<file path="src/rtl/eth_pkg.sv">
// Shared types and constants for the Ethernet receive path.
package eth_pkg;

  typedef enum logic [2:0] {
    ST_IDLE,
    ST_PREAMBLE,
    ST_HEADER,
    ST_PAYLOAD,
    ST_DROP
  } state_t;

  localparam int unsigned BYTE_W      = 8;
  localparam int unsigned CNT_W       = 11;
  localparam int unsigned ETH_HDR_LEN = 14;
  localparam int unsigned ETH_FCS_LEN = 4;

  localparam logic [47:0] BCAST_MAC     = 48'hFFFF_FFFF_FFFF;
  localparam logic [31:0] CRC32_POLY    = 32'hEDB8_8320;
  localparam logic [31:0] CRC32_RESIDUE = 32'hDEBB_20E3;

  localparam logic [3:0] PRE_NIB = 4'h5;
  localparam logic [3:0] SFD_NIB = 4'hD;

endpackage

</file>
<file path="src/rtl/rx_eth_if.sv">
// Byte-wide AXI-stream payload bus (no tready: the sink always accepts).
interface rx_eth_if;
  import eth_pkg::*;

  logic [BYTE_W-1:0] tdata;
  logic              tvalid;
  logic              tlast;
  logic              tuser;

  modport master (output tdata, tvalid, tlast, tuser);
  modport slave  (input  tdata, tvalid, tlast, tuser);
endinterface

</file>
<file path="src/rtl/crc32_d8.sv">
// Reflected CRC-32 register advanced one byte per enabled cycle; no final inversion.
module crc32_d8
  import eth_pkg::*;
(
  input  logic              clk,
  input  logic              rst_n,
  input  logic              init,
  input  logic              en,
  input  logic [BYTE_W-1:0] data,
  output logic [31:0]       crc
);

  function automatic logic [31:0] crc_next(input logic [31:0] c, input logic [BYTE_W-1:0] d);
    logic [31:0] r;
    r = c ^ {24'h0, d};
    for (int i = 0; i < 8; i++) begin
      r = r[0] ? ((r >> 1) ^ CRC32_POLY) : (r >> 1);
    end
    return r;
  endfunction

  always_ff @(posedge clk or negedge rst_n) begin
    if (!rst_n)    crc <= '1;
    else if (init) crc <= '1;
    else if (en)   crc <= crc_next(crc, data);
  end

endmodule

</file>
<file path="src/rtl/rx_eth.sv">
// MII receive: preamble/SFD strip, header parse + MAC filter, FCS strip to AXI-stream.
// Define RX_ETH_CRC_EN to add the CRC-32 check feeding tuser.
module rx_eth
  import eth_pkg::*;
#(
  parameter int unsigned MIN_FRAME = 64
) (
  input  logic        clk,
  input  logic        rst_n,
  input  logic [3:0]  rxd,
  input  logic        rx_dv,
  input  logic        rx_er,
  input  logic [47:0] local_mac,
  output logic [47:0] dst_mac,
  output logic [47:0] src_mac,
  output logic [15:0] eth_type,
  output logic        hdr_valid,
  output logic        rx_err,
  rx_eth_if.master    m_axis
);

  localparam logic [CNT_W-1:0] HDR_LAST = CNT_W'(ETH_HDR_LEN - 1);
  localparam logic [CNT_W-1:0] PAY_FULL = CNT_W'(ETH_HDR_LEN + ETH_FCS_LEN + 1);
  localparam logic [CNT_W-1:0] MIN_CNT  = CNT_W'(MIN_FRAME);
  localparam logic [CNT_W-1:0] SRC_POS  = CNT_W'(6);
  localparam logic [CNT_W-1:0] TYPE_POS = CNT_W'(12);

  state_t state, state_nx;

  logic                         dv_q, phase, saw5, er_seen;
  logic [3:0]                   lo_nib;
  logic [CNT_W-1:0]             cnt;
  logic [4:0][BYTE_W-1:0]       dl;
  logic [47:0]                  sh_dst, sh_src;
  logic [BYTE_W-1:0]            sh_type_hi;

  logic [BYTE_W-1:0]            tdata, tdata_nx;
  logic                         tvalid, tvalid_nx, tlast, tlast_nx, tuser, tuser_nx;
  logic                         hdr_valid_nx, rx_err_nx;

  logic [BYTE_W-1:0]            byte_c;
  logic                         byte_done_c, sfd_c, crc_bad_c, frame_err_c;

  assign byte_c      = {rxd, lo_nib};
  assign byte_done_c = rx_dv && phase && (state == ST_HEADER || state == ST_PAYLOAD);
  assign sfd_c       = (state == ST_PREAMBLE) && rx_dv && (rxd == SFD_NIB) && saw5;

`ifdef RX_ETH_CRC_EN
  logic [31:0] crc;
  crc32_d8 u_crc (
    .clk   (clk),
    .rst_n (rst_n),
    .init  (state == ST_PREAMBLE),
    .en    (byte_done_c),
    .data  (byte_c),
    .crc   (crc)
  );
  assign crc_bad_c = (crc != CRC32_RESIDUE);
`else
  assign crc_bad_c = 1'b0;
`endif

  // phase still reflects the last live nibble on the rx_dv-low cycle: 1 means dribble
  assign frame_err_c = er_seen | phase | (cnt < MIN_CNT) | crc_bad_c;

  // State and registered outputs
  always_ff @(posedge clk or negedge rst_n) begin
    if (!rst_n) begin
      state     <= ST_IDLE;
      hdr_valid <= 1'b0;
      rx_err    <= 1'b0;
      tdata     <= '0;
      tvalid    <= 1'b0;
      tlast     <= 1'b0;
      tuser     <= 1'b0;
    end else begin
      state     <= state_nx;
      hdr_valid <= hdr_valid_nx;
      rx_err    <= rx_err_nx;
      tdata     <= tdata_nx;
      tvalid    <= tvalid_nx;
      tlast     <= tlast_nx;
      tuser     <= tuser_nx;
    end
  end

  always_comb begin
    state_nx     = state;
    hdr_valid_nx = 1'b0;
    rx_err_nx    = 1'b0;
    tdata_nx     = tdata;
    tvalid_nx    = 1'b0;
    tlast_nx     = 1'b0;
    tuser_nx     = 1'b0;
    case (state)
      ST_IDLE: begin
        if (rx_dv && !dv_q) state_nx = ST_PREAMBLE;
      end
      ST_PREAMBLE: begin
        if (!rx_dv)                state_nx = ST_IDLE;
        else if (sfd_c)            state_nx = ST_HEADER;
        else if (rxd != PRE_NIB)   state_nx = ST_DROP;
      end
      ST_HEADER: begin
        if (!rx_dv) begin
          state_nx  = ST_IDLE;
          rx_err_nx = 1'b1;
        end else if (byte_done_c && cnt == HDR_LAST) begin
          if (sh_dst == local_mac || sh_dst == BCAST_MAC) begin
            state_nx     = ST_PAYLOAD;
            hdr_valid_nx = 1'b1;
          end else begin
            state_nx = ST_DROP;
          end
        end
      end
      ST_PAYLOAD: begin
        // The 5-byte line holds the last payload byte plus the 4 FCS bytes at rx_dv fall
        if (!rx_dv) begin
          state_nx = ST_IDLE;
          if (cnt >= PAY_FULL) begin
            tvalid_nx = 1'b1;
            tlast_nx  = 1'b1;
            tuser_nx  = frame_err_c;
            tdata_nx  = dl[4];
          end else begin
            rx_err_nx = 1'b1;
          end
        end else if (byte_done_c && cnt >= PAY_FULL) begin
          tvalid_nx = 1'b1;
          tdata_nx  = dl[4];
        end
      end
      ST_DROP: begin
        if (!rx_dv) state_nx = ST_IDLE;
      end
      default: state_nx = ST_IDLE;
    endcase
  end

  // Nibble assembly, byte counting, header shadows and payload delay line.
  // dv_q resets high so a frame already running at reset release is skipped.
  always_ff @(posedge clk or negedge rst_n) begin
    if (!rst_n) begin
      dv_q       <= 1'b1;
      phase      <= 1'b0;
      saw5       <= 1'b0;
      er_seen    <= 1'b0;
      lo_nib     <= '0;
      cnt        <= '0;
      dl         <= '0;
      sh_dst     <= '0;
      sh_src     <= '0;
      sh_type_hi <= '0;
      dst_mac    <= '0;
      src_mac    <= '0;
      eth_type   <= '0;
    end else begin
      dv_q <= rx_dv;

      if (!rx_dv || sfd_c) phase <= 1'b0;
      else                 phase <= ~phase;
      if (rx_dv && !phase) lo_nib <= rxd;

      if (state == ST_IDLE)                                     saw5 <= rx_dv && (rxd == PRE_NIB);
      else if (state == ST_PREAMBLE && rx_dv && rxd == PRE_NIB) saw5 <= 1'b1;

      if (state == ST_IDLE) er_seen <= rx_dv & rx_er;
      else                  er_seen <= er_seen | (rx_dv & rx_er);

      if (sfd_c)                         cnt <= '0;
      else if (byte_done_c && cnt != '1) cnt <= cnt + CNT_W'(1);

      if (byte_done_c && state == ST_HEADER) begin
        if (cnt < SRC_POS)        sh_dst     <= {sh_dst[39:0], byte_c};
        else if (cnt < TYPE_POS)  sh_src     <= {sh_src[39:0], byte_c};
        else if (cnt == TYPE_POS) sh_type_hi <= byte_c;
      end

      if (byte_done_c && state == ST_PAYLOAD) dl <= {dl[3:0], byte_c};

      if (hdr_valid_nx) begin
        dst_mac  <= sh_dst;
        src_mac  <= sh_src;
        eth_type <= {sh_type_hi, byte_c};
      end
    end
  end

  assign m_axis.tdata  = tdata;
  assign m_axis.tvalid = tvalid;
  assign m_axis.tlast  = tlast;
  assign m_axis.tuser  = tuser;

endmodule

</file>
<file path="src/flat_wrapper.sv">
// flat-port wrapper written by rule: the top's interface ports become plain ports
module rx_eth_flat import eth_pkg::*;
#(
  parameter int unsigned MIN_FRAME = 64
)
  (clk, rst_n, rxd, rx_dv, rx_er, local_mac, dst_mac, src_mac, eth_type, hdr_valid, rx_err, m_axis_tdata, m_axis_tvalid, m_axis_tlast, m_axis_tuser);
  rx_eth_if m_axis_i ();
  input  logic clk;
  input  logic rst_n;
  input  logic [3:0] rxd;
  input  logic rx_dv;
  input  logic rx_er;
  input  logic [47:0] local_mac;
  output logic [47:0] dst_mac;
  output logic [47:0] src_mac;
  output logic [15:0] eth_type;
  output logic hdr_valid;
  output logic rx_err;
  output wire logic [$bits(m_axis_i.tdata)-1:0] m_axis_tdata;
  output wire logic [$bits(m_axis_i.tvalid)-1:0] m_axis_tvalid;
  output wire logic [$bits(m_axis_i.tlast)-1:0] m_axis_tlast;
  output wire logic [$bits(m_axis_i.tuser)-1:0] m_axis_tuser;
  assign m_axis_tdata = m_axis_i.tdata;
  assign m_axis_tvalid = m_axis_i.tvalid;
  assign m_axis_tlast = m_axis_i.tlast;
  assign m_axis_tuser = m_axis_i.tuser;
  rx_eth #(.MIN_FRAME(MIN_FRAME)) u_core (.clk(clk), .rst_n(rst_n), .rxd(rxd), .rx_dv(rx_dv), .rx_er(rx_er), .local_mac(local_mac), .dst_mac(dst_mac), .src_mac(src_mac), .eth_type(eth_type), .hdr_valid(hdr_valid), .rx_err(rx_err), .m_axis(m_axis_i));
endmodule
</file>
<file path="config.mk">
export PLATFORM = asap7
export DESIGN_NAME = rx_eth_flat
export DESIGN_NICKNAME = d
export VERILOG_FILES = /design/src/rtl/eth_pkg.sv /design/src/rtl/rx_eth_if.sv /design/src/rtl/crc32_d8.sv /design/src/rtl/rx_eth.sv /design/src/flat_wrapper.sv
export SDC_FILE = /design/constraint.sdc
export NUM_CORES = 1
export LEC_CHECK = 0
export BUFFER_PORTS_ARGS = -buffer_cell BUFx2_ASAP7_75t_R
export CORE_MARGIN = 1
export CORE_UTILIZATION = 59
export CORNER = WC
export DETAILED_ROUTE_END_ITERATION = 16
export PLACE_DENSITY = 0.83
export RECOVER_POWER = 50
export SYNTH_ARGS = -nofsm -noshare
export SYNTH_HDL_FRONTEND = slang
export SYNTH_SLANG_ARGS = --single-unit
</file>
<file path="constraint.sdc">
# times in ps, capacitances in fF
create_clock -name clk -period 800 [get_ports clk]
set_input_delay 160 -clock clk [delete_from_list [all_inputs] [get_ports clk]]
set_output_delay 160 -clock clk [all_outputs]
set_load 5 [all_outputs]
</file>
==> results of run 1 <==
==> layout make-up <==
class / instances / area (um2)
fillers: 1649 / 105
clock inverters: 3 / 0.219
multi-input cells: 734 / 78.2
repair buffers: 212 / 15.8
clock buffers: 54 / 8.28
tie cells: 291 / 12.7
flip-flops and latches: 291 / 110
well taps: 136 / 3.97
inverters: 143 / 6.25
==> synth_stat cells (all sizes together) <==
cell type / number / share of area (%)
AOI21: 217 / 12
NOR2: 16 / 0.71
OAI21: 7 / 0.40
BUF: 85 / 4.7
XOR2: 4 / 0.31
XNOR2: 43 / 3.4
NAND2: 45 / 1.9
OR3: 22 / 0.94
AOI211: 2 / 0.17
NAND3: 1 / 0.078
OAI22: 2 / 0.14
AND2: 89 / 3.8
AND5: 2 / 0.11
TIEHI: 1 / 0.021
INV: 143 / 3.1
OR4: 34 / 1.7
AO22: 3 / 0.19
DFFASRHQN: 291 / 54
AO21: 16 / 0.68
NOR3: 1 / 0.078
OA21: 156 / 7.8
AND4: 3 / 0.15
OR2: 5 / 0.21
OA211: 2 / 0.11
AND3: 47 / 2.0
OR5: 17 / 0.97
==> per-stage QoR <==
step,hold slack [ps],std cells
global placement,79.9,1807
global route,42.4,1864
CTS,45.7,1864
floorplan,77.9,1544
detailed placement,82.6,1807
finish,51.6,1864
==> kinds of logic (layout without fill, tap and decap cells) <==
kind of cell	count (synthesis)	count (layout)	share of synthesized area, %
AOI/OAI and AO/OA	405	405	21.9
xor gates and xnor gates	47	47	3.69
DFF	291	291	54.0
and+or+nand+nor	282	282	12.7
other	1	291	0.0214
buffers and inverters	228	412	7.76
==> layer usage <==
metal | up-vias | global-route usage (%) | routed length (um)
M4 | 188 | 3.08 | 550
M2 | 7523 | 28.9 | 1420
M7 | - | 0 | 0
M3 | 1179 | 23.2 | 2050
M5 | 0 | 3.33 | 175
M6 | 0 | 0 | 0
M1 | 4785 | - | -
==> flip-flops by register name, summed over array words and instances, names as in the netlist, 3 cells and up <==
| name | count |
|---|---|
| u_core.dl | 40 |
| u_core.eth_type | 16 |
| u_core.cnt | 11 |
| u_core.dst_mac | 48 |
| u_core.m_axis.tdata | 8 |
| u_core.src_mac | 48 |
| u_core.sh_type_hi | 8 |
| u_core.sh_dst | 48 |
| u_core.lo_nib | 4 |
| u_core.state | 3 |
| u_core.sh_src | 48 |
==> where the power goes <==
group,switching [mW],leakage [nW],total (mW),internal (mW)
Sequential,0.0237,861,0.352,0.327
Combinational,0.0634,1480,0.114,0.0487
Clock,0.115,156,0.269,0.153
Total,0.203,2490,0.734,0.529
==> worst paths after layout <==
path	start	endpoint
setup reg to reg	u_core.sh_dst[26]$_DFFE_PN0P_	u_core.src_mac[35]$_DFFE_PN0P_
max in group asynchronous	rst_n	u_core.sh_dst[35]$_DFFE_PN0P_
hold reg to reg	u_core.sh_type_hi[3]$_DFFE_PN0P_	u_core.eth_type[11]$_DFFE_PN0P_
hold / removal	rx_dv	u_core.dv_q$_DFF_PN1_
min in group asynchronous	rst_n	u_core.cnt[10]$_DFFE_PN0P_
setup / recovery	u_core.sh_dst[26]$_DFFE_PN0P_	u_core.src_mac[35]$_DFFE_PN0P_
==> impl_metrics.env, run 1 <==
export IMPL_status="complete, but fails checks"
export IMPL_violations="max-slew violations"
export IMPL_clock_sinks=291
export IMPL_start_util_pct=59.9
export IMPL_grt_pass1_vias=12400
export IMPL_leakage_nw=2490
export IMPL_drt_first_pass_iters=4
export IMPL_yosysSeqAreaShare_pct=54.0
export IMPL_end_kind="flip-flop"
export IMPL_path_cells="AO22x1, OR5x1, OR5x1, OR4x1, OA21x2, BUFx5, OA21x2, AOI21x1"
export IMPL_start_kind="flip-flop"
export IMPL_relSlewSlack_pct=-117
export IMPL_finish_utilization_pct=69.1
export IMPL_timing_setup_tns_ps=0
export IMPL_vias=13700
export IMPL_rsz0062_at_grt="no"
export IMPL_worst_pin_slew_ps=695
export IMPL_yosysWarnings=1
export IMPL_ioPinCount=181
export IMPL_p_per_area_nw_per_um2=3110
export IMPL_ys_seq_elements=291
export IMPL_synthCells=1254
export IMPL_routed_wl_um=4190
export IMPL_grt_max_degree=98
export IMPL_area_delta_synth_final_pct=15.4
export IMPL_stdcell_area_um2=236
export IMPL_hpwl_um=2930
export IMPL_reg2reg_depth=8
export IMPL_critPathTopFamily="simple AND/OR/NAND/NOR gates"
export IMPL_hold_violations=0
export IMPL_grt_ovfl_total=0
export IMPL_layout_common_cells="291 x DFFASRHQNx1, 291 x TIEHIx1, 217 x AOI21x1, 210 x BUFx2, 156 x OA21x2"
export IMPL_crit_path_max_fanout=64
export IMPL_finalMaxSlewViolations=298
export IMPL_layout_nets=1765
export IMPL_clkLatencyLatePin_ps=137
export IMPL_cts_made_buffers=36
export IMPL_clkTransAtPathRegs_ps=25
export IMPL_antennaDiodeCount=0
export IMPL_max_clock_path_buffers=3
export IMPL_postCtsHoldBufs=0
export IMPL_setup_viol_count_final=0
export IMPL_ant_nets=0
export IMPL_critical_path_depth=8
export IMPL_slowest_stage="DFFASRHQNx1"
export IMPL_grt_pass1_wl_um=6630
export IMPL_rows=68
export IMPL_port_buffers=180
export IMPL_cts_tree="built"
export IMPL_cp_arrival_ps=791
export IMPL_die_area_um2=425
export IMPL_r2r_setup_slack_ps=105
export IMPL_hold_class="in -> reg"
export IMPL_fin_crit_sh_pct=86.9
export IMPL_root_buffer="BUFx4"
export IMPL_cts_setup_buffers=0
export IMPL_dpl_instance_area_um2=228
export IMPL_drive_above_1_share_pct=32.9
export IMPL_ctsResizeCount=0
export IMPL_synthesis_area_um2=204
export IMPL_finalPower_uw=734
export IMPL_cts_htree_levels=2
export IMPL_fin_ws_ps=105
export IMPL_syn_area_per_cell_um2=0.163
export IMPL_dpl_worst_slack_ps=92.5
export IMPL_post_route_min_period_ps=695
export IMPL_viasPerCell=7.34
export IMPL_grtUsageTotal_pct=11.8
export IMPL_worstPathRequired_ps=896
export IMPL_vdd_drop_max_mv=1.33
export IMPL_place_gp_congestion=0.643
export IMPL_die_x_um=20.6
export IMPL_core_area_um2=341
export IMPL_fp_dieH_um=20.6
export IMPL_drc_errors=0
export IMPL_maxCapViolCount=0
export IMPL_wire_per_inst_um=2.25
export IMPL_path_buf_inv=1
export IMPL_path_class="reg -> reg"
export IMPL_max_stage_delay_ps=140
export IMPL_dr_first_iter_drc_count=420
export IMPL_fmax_mhz=1440
export IMPL_ys_types=30
export IMPL_whs_path_depth=1
export IMPL_clock_skew_ps=11.8
Note: power is estimated with default switching activity, not from simulation.
==> run 2, diff against run 1 <==
- ABC_AREA: default -> 1
- CORE_UTILIZATION: 59 -> 60
==> run 2 against run 1 <==
Compared with the run above:
- the run still ends with max-slew violations unresolved
- routed wire length up 0.91%
- critical path depth did not move
- hold slack got worse by 3.8 ps
- flip-flop and latch count unchanged
- register-to-register slack gained 34 ps
- critical path type unchanged
- highest routed layer unchanged
==> impl_metrics.env, run 2 <==
export IMPL_status="complete, but fails checks"
export IMPL_violations="max-slew violations"
export IMPL_synth_xor_area_share_pct=3.45
export IMPL_grtUsageTotal_pct=10.9
export IMPL_synth_comb_area_leader="simple AND/OR/NAND/NOR gates"
export IMPL_layout_nets=2054
export IMPL_hold_violations=0
export IMPL_yosysTopAreaCell="DFFASRHQNx1"
export IMPL_dpl_instance_area_um2=256
export IMPL_start_kind="flip-flop"
export IMPL_rows=72
export IMPL_crit_path_max_fanout=49
export IMPL_top_layer="M5"
export IMPL_cts_made_buffers=37
export IMPL_netlist_area_leader_share_pct=47.5
export IMPL_relSlewSlack_pct=-79.6
export IMPL_p_per_area_nw_per_um2=2060
export IMPL_clock_skew_ps=10.9
export IMPL_area_delta_synth_final_pct=13.7
export IMPL_vias=14300
export IMPL_drt_first_pass_iters=4
export IMPL_end_kind="flip-flop"
export IMPL_synthAdderAreaFrac_pct=0
export IMPL_dr_wl_m3_um=2160
export IMPL_grt_pass1_vias=13400
export IMPL_yosysSeqAreaShare_pct=47.5
export IMPL_viasPerCell=6.60
export IMPL_timing_setup_tns_ps=0
export IMPL_grt_ovfl_total=0
export IMPL_drt_m2_wl_um=1490
export IMPL_fmax_mhz=1510
export IMPL_synth_area_leaders="DFFASRHQNx1 47%, OAI21x1 8.7%, NAND3x1 7.9%"
export IMPL_clkLatencyLatePin_ps=139
export IMPL_synth_compound_area_share_pct=13.9
export IMPL_worstPathRequired_ps=904
export IMPL_post_route_min_period_ps=662
export IMPL_cp_arrival_ps=765
export IMPL_drive_above_1_share_pct=21.6
export IMPL_synth_async_sr_flop_share_pct=100
export IMPL_vdd_drop_max_mv=1.08
export IMPL_syn_area_per_cell_um2=0.150
export IMPL_synth_flop_cell="DFFASRHQNx1"
export IMPL_synth_simple_area_share_pct=25.5
export IMPL_hpwl_um=3070
export IMPL_hold_class="in -> reg"
export IMPL_drc_errors=0
export IMPL_cts_setup_buffers=0
export IMPL_ys_types=34
export IMPL_routed_wl_um=4230
export IMPL_finalMaxSlewViolations=235
export IMPL_cts_tree="built"
export IMPL_synth_most_common_cell="DFFASRHQNx1"
export IMPL_synthTopCellsByCount="291 x DFFASRHQNx1, 290 x INVx1, 173 x OAI21x1, 146 x NAND2x1, 123 x NOR2x1"
export IMPL_clock_sinks=291
export IMPL_ys_seq_elements=291
export IMPL_rsz0062_at_grt="no"
export IMPL_crit_path_end="u_core.dst_mac[42]$_DFFE_PN0P_"
export IMPL_r2r_setup_slack_ps=138
export IMPL_fillers=1836
export IMPL_ioPinCount=181
export IMPL_wire_per_inst_um=1.96
export IMPL_yosysWarnings=1
export IMPL_root_buffer="BUFx4"
export IMPL_max_clock_path_buffers=3
export IMPL_maxCapViolCount=0
export IMPL_reg2reg_to="u_core.dst_mac[42]$_DFFE_PN0P_"
export IMPL_dr_first_iter_drc_count=334
export IMPL_layout_common_cells="291 x INVx1, 291 x DFFASRHQNx1, 291 x TIEHIx1, 200 x BUFx2, 173 x OAI21x1"
export IMPL_die_area_um2=470
export IMPL_fin_crit_sh_pct=82.7
export IMPL_die_x_um=21.7
export IMPL_port_buffers=180
export IMPL_start_util_pct=61.0
export IMPL_grt_max_degree=86
export IMPL_worst_pin_slew_ps=575
export IMPL_synthCells=1548
export IMPL_fp_dieH_um=21.7
export IMPL_r2r_start="u_core.state[2]$_DFFE_PN0P_"
export IMPL_ctsResizeCount=0
export IMPL_postCtsHoldBufs=0
export IMPL_clkTransAtPathRegs_ps=21
export IMPL_stdcell_area_um2=264
export IMPL_antennaDiodeCount=0
export IMPL_ant_nets=0
export IMPL_setup_viol_count_final=0
export IMPL_core_area_um2=381
export IMPL_path_class="reg -> reg"
export IMPL_cts_htree_levels=2
export IMPL_leakage_nw=2690
export IMPL_critPathLaunch="u_core.state[2]$_DFFE_PN0P_"
export IMPL_finish_utilization_pct=69.3
export IMPL_place_gp_congestion=0.565
export IMPL_grt_pass1_wl_um=6850
export IMPL_dr_wl_m4_um=428
export IMPL_synthesis_area_um2=232
export IMPL_reg2reg_depth=8
run 2: cell type report:
cell class | instances | area [um2] | area share (%)
tie | 291 | 12.7 | 4.82
sequential | 291 | 110 | 41.7
inverter | 292 | 12.9 | 4.87
timing repair buffer | 208 | 16.0 | 6.05
multi-input combinational | 877 | 99.6 | 37.7
clock inverter | 2 | 0.146 | 0.0552
clock buffer | 56 | 8.37 | 3.17
tap | 144 | 4.20 | 1.59
run 2: cells by family (layout without fill, tap and decap cells):
family / after synthesis / count (layout)
and+or+nand+nor: 522 / 522
buffers and inverters: 379 / 558
AOI/OAI and AO/OA: 305 / 305
DFF: 291 / 291
xor gates and xnor gates: 50 / 50
other: 1 / 291
run 2: worst min path at each step:
stage	start	to	slack, ps	cells after the start
5_1_grt	rx_dv	u_core.dv_q$_DFF_PN1_	36	1
6_report	rx_dv	u_core.dv_q$_DFF_PN1_	48	1
3_5_place_dp	u_core.sh_src[5]$_DFFE_PN0P_	u_core.sh_src[13]$_DFFE_PN0P_	81	1
4_1_cts	rx_dv	u_core.dv_q$_DFF_PN1_	42	1
2_1_floorplan	u_core.sh_src[39]$_DFFE_PN0P_	u_core.sh_src[47]$_DFFE_PN0P_	79	1
3_3_place_gp	u_core.sh_src[23]$_DFFE_PN0P_	u_core.sh_src[31]$_DFFE_PN0P_	80	1
run 2: through the flow:
step	power, mW	setup slack [ps]	cells	hold WS (ps)
floorplan	0.265	265	1838	79.2
global placement	0.280	140	2103	80.2
detailed placement	0.281	133	2103	81.3
CTS	0.546	177	2161	42.2
global route	0.562	120	2161	36.5
finish	0.545	138	2161	47.8
run 2: per-layer routing:
layer,global-route usage (%),up-vias
M1,-,5379
M2,25.8,7819
M5,2.66,0
M3,22.6,906
M4,2.63,157
M7,0,-
M6,0,0
run 2: critical path, stage by stage (launching register included):
cell	delay, ps
DFFASRHQNx1	113
INVx1	47
NOR2x2	30
AND3x1	75
AND3x1	81
BUFx5	79
BUFx6f	85
NAND3x1	44
NAND2x2	23
run 2: power by group:
part / leakage [nW] / switching (mW) / internal (mW)
registers: 557 / 0.00772 / 0.204
logic: 1980 / 0.0396 / 0.0238
clock network: 155 / 0.114 / 0.153
total: 2690 / 0.162 / 0.380
==> run 3, diff against run 2 <==
- CORE_UTILIZATION: 60 -> 54
- PLACE_DENSITY: 0.83 -> 0.79
- clock period: 800 -> 600 ps (I/O delays scaled with it)
==> run 3 against run 2 <==
Compared with the run above:
- the flow still finishes with violations (max-slew violations)
- non-clock buffer count up 34
- core utilization shrank 6.1 points
- routed wire length is 1.8% higher
- hold slack got worse by 24 ps
- sequential power up 33%
- global-route usage down 0.62 points
- critical path depth is 1 lower
- first-iteration DRC count down 1.8%
- fmax is 18% higher
- clock-buffer cell count grew 4
- clock skew up 2.1 ps
- highest routed layer unchanged
- power is 38% higher
==> impl_metrics.env, run 3 (synthesis gave the netlist of run 2 again) <==
export IMPL_finalPower_uw=753
export IMPL_grt_pass1_vias=13700
export IMPL_rsz0062_at_grt="no"
export IMPL_cts_tree="built"
export IMPL_layout_common_cells="291 x INVx1, 291 x DFFASRHQNx1, 291 x TIEHIx1, 229 x BUFx2, 173 x OAI21x1"
export IMPL_fp_dieH_um=22.7
export IMPL_pwr_share_comb_pct=11.8
export IMPL_clock_skew_ps=13.0
export IMPL_dp_cells=2143
export IMPL_hpwl_um=3220
export IMPL_cpMostUsedCell="AND3x1"
export IMPL_switchingPower_uw=218
export IMPL_place_gp_congestion=0.566
export IMPL_crit_path_max_fanout=37
export IMPL_r2r_setup_slack_ps=40
export IMPL_drive_above_1_share_pct=23.0
export IMPL_relSlewSlack_pct=-52.2
export IMPL_grtUsageTotal_pct=10.3
export IMPL_whs_path_depth=3
export IMPL_dpl_worst_slack_ps=43.0
export IMPL_r2r_start="u_core.cnt[7]$_DFFE_PN0P_"
export IMPL_hold_class="in -> reg"
export IMPL_antennaDiodeCount=0
export IMPL_vias=14500
export IMPL_violations="max-slew violations"
export IMPL_drt_first_pass_iters=3
export IMPL_setup_viol_count_final=0
export IMPL_die_area_um2=517
export IMPL_finalMaxSlewViolations=279
export IMPL_cts_htree_levels=2
export IMPL_fillers=2178
export IMPL_p_clk_share_pct=50.9
export IMPL_grt_pass1_wl_um=6910
export IMPL_grt_max_degree=81
export IMPL_ioPinCount=181
export IMPL_max_clock_path_buffers=3
export IMPL_min_to="u_core.eth_type[4]$_DFFE_PN0P_"
export IMPL_core_area_um2=424
export IMPL_ant_nets=0
export IMPL_sw_frac_of_total_pct=29.0
export IMPL_routed_wl_um=4300
export IMPL_vdd_drop_max_mv=1.45
export IMPL_path_class="reg -> reg"
export IMPL_viasPerCell=6.56
export IMPL_grt_ovfl_total=0
export IMPL_final_cells=2206
export IMPL_hold_violations=0
export IMPL_root_buffer="BUFx4"
export IMPL_port_buffers=180
export IMPL_layout_nets=2088
export IMPL_reg2reg_to="u_core.state[0]$_DFFE_PN0P_"
export IMPL_worstPathRequired_ps=709
export IMPL_p_per_area_nw_per_um2=2810
export IMPL_fmax_mhz=1790
export IMPL_max_stage_delay_ps=110
export IMPL_status="complete, but fails checks"
export IMPL_slowest_stage="DFFASRHQNx1"
export IMPL_end_kind="flip-flop"
export IMPL_clkLatencyLatePin_ps=146
export IMPL_area_delta_synth_final_pct=15.5
export IMPL_drc_errors=0
export IMPL_hp_start="rxd[0]"
export IMPL_die_x_um=22.7
export IMPL_post_route_min_period_ps=560
export IMPL_intPower_uw=532
export IMPL_clkTransAtPathRegs_ps=22
export IMPL_fin_crit_sh_pct=93.3
export IMPL_cts_made_buffers=37
export IMPL_start_kind="flip-flop"
export IMPL_timing_setup_tns_ps=0
export IMPL_reg2reg_depth=7
export IMPL_start_util_pct=54.7
export IMPL_worst_pin_slew_ps=487
export IMPL_clock_sinks=291
export IMPL_maxCapViolCount=0
export IMPL_dr_first_iter_drc_count=328
export IMPL_wire_per_inst_um=1.95
export IMPL_cp_arrival_ps=668
export IMPL_path_cells="AND4x1, AND3x1, AND3x1, INVx8, NAND2x1, NAND3x1, OAI21x1"
export IMPL_rows=76
export IMPL_p_seq_share_pct=37.3
export IMPL_leakage_nw=2790
export IMPL_fin_ws_ps=40.5
==> run 3: cell types whose count changed in the layout (fill, tap and decap cells not counted) <==
cell / delta
BUFx2: +29
BUFx6f: +9
BUFx24: +2
AND3x1: -1
AND3x2: +1
BUFx10: -1
BUFx3: -1
INVx3: -1
==> run 3: worst max path at each step <==
stage	startpoint	end	slack, ps	cells past startpoint
2_1_floorplan	local_mac[13]	u_core.dst_mac[29]$_DFFE_PN0P_	105	12
3_3_place_gp	local_mac[41]	u_core.src_mac[22]$_DFFE_PN0P_	51	13
3_5_place_dp	local_mac[41]	u_core.src_mac[43]$_DFFE_PN0P_	43	13
4_1_cts	u_core.cnt[7]$_DFFE_PN0P_	u_core.state[0]$_DFFE_PN0P_	43	7
5_1_grt	u_core.cnt[7]$_DFFE_PN0P_	u_core.state[0]$_DFFE_PN0P_	18	7
6_report	u_core.cnt[7]$_DFFE_PN0P_	u_core.state[0]$_DFFE_PN0P_	40	7
==> run 3: metal layers <==
metal | track usage (%) | wire length, um | up-vias
M7 | 0 | 0 | -
M5 | 2.44 | 168 | 0
M1 | - | - | 5450
M2 | 23.8 | 1520 | 8021
M4 | 2.70 | 391 | 174
M3 | 21.6 | 2220 | 818
M6 | 0 | 0 | 0
==> run 3: layout make-up <==
cell class / instances / area, um2 / area share (%)
inverter: 292 / 12.9 / 4.80
clock buffer: 60 / 9.26 / 3.45
clock inverter: 1 / 0.0729 / 0.0272
tie: 291 / 12.7 / 4.74
sequential: 291 / 110 / 41.1
timing repair buffer: 242 / 19.1 / 7.12
tap: 152 / 4.43 / 1.65
multi-input combinational: 877 / 99.6 / 37.1
==> run 3: critical path: cells and delay by family, from the launching register on <==
| kind | cells | cell delay (ps) |
|---|---|---|
| and+or+nand+nor | 5 | 309 |
| AOI/OAI and AO/OA | 1 | 25 |
| DFF | 1 | 110 |
| buffers and inverters | 1 | 72 |
==> run 3: stage by stage <==
stage / hold slack [ps] / cell area, um2 / utilization (%)
final: 23.5 / 268 / 63.3
after floorplan: 77.2 / 245 / -
after global placement: 80.4 / 259 / 61.1
after detailed placement: 81.5 / 259 / 61.1
after CTS: 6.41 / 269 / 63.3
after global routing: 11.0 / 268 / 63.3
==> run 3: repair_timing <==
action                                 4_1_cts  5_1_grt
resized for setup                            0        0
hold buffers                                 1        1
setup buffers                                0        0
endpoints found under the hold margin       46        1
==> run 3: power by group through the flow <==
stage | clock (mW) | sequential, mW | combinational [mW]
after global routing | 0.404 | 0.282 | 0.0945
after floorplan | 0 | 0.286 | 0.0664
after CTS | 0.387 | 0.281 | 0.0886
after detailed placement | 0 | 0.287 | 0.0881
final | 0.383 | 0.281 | 0.0889
after global placement | 0 | 0.287 | 0.0870
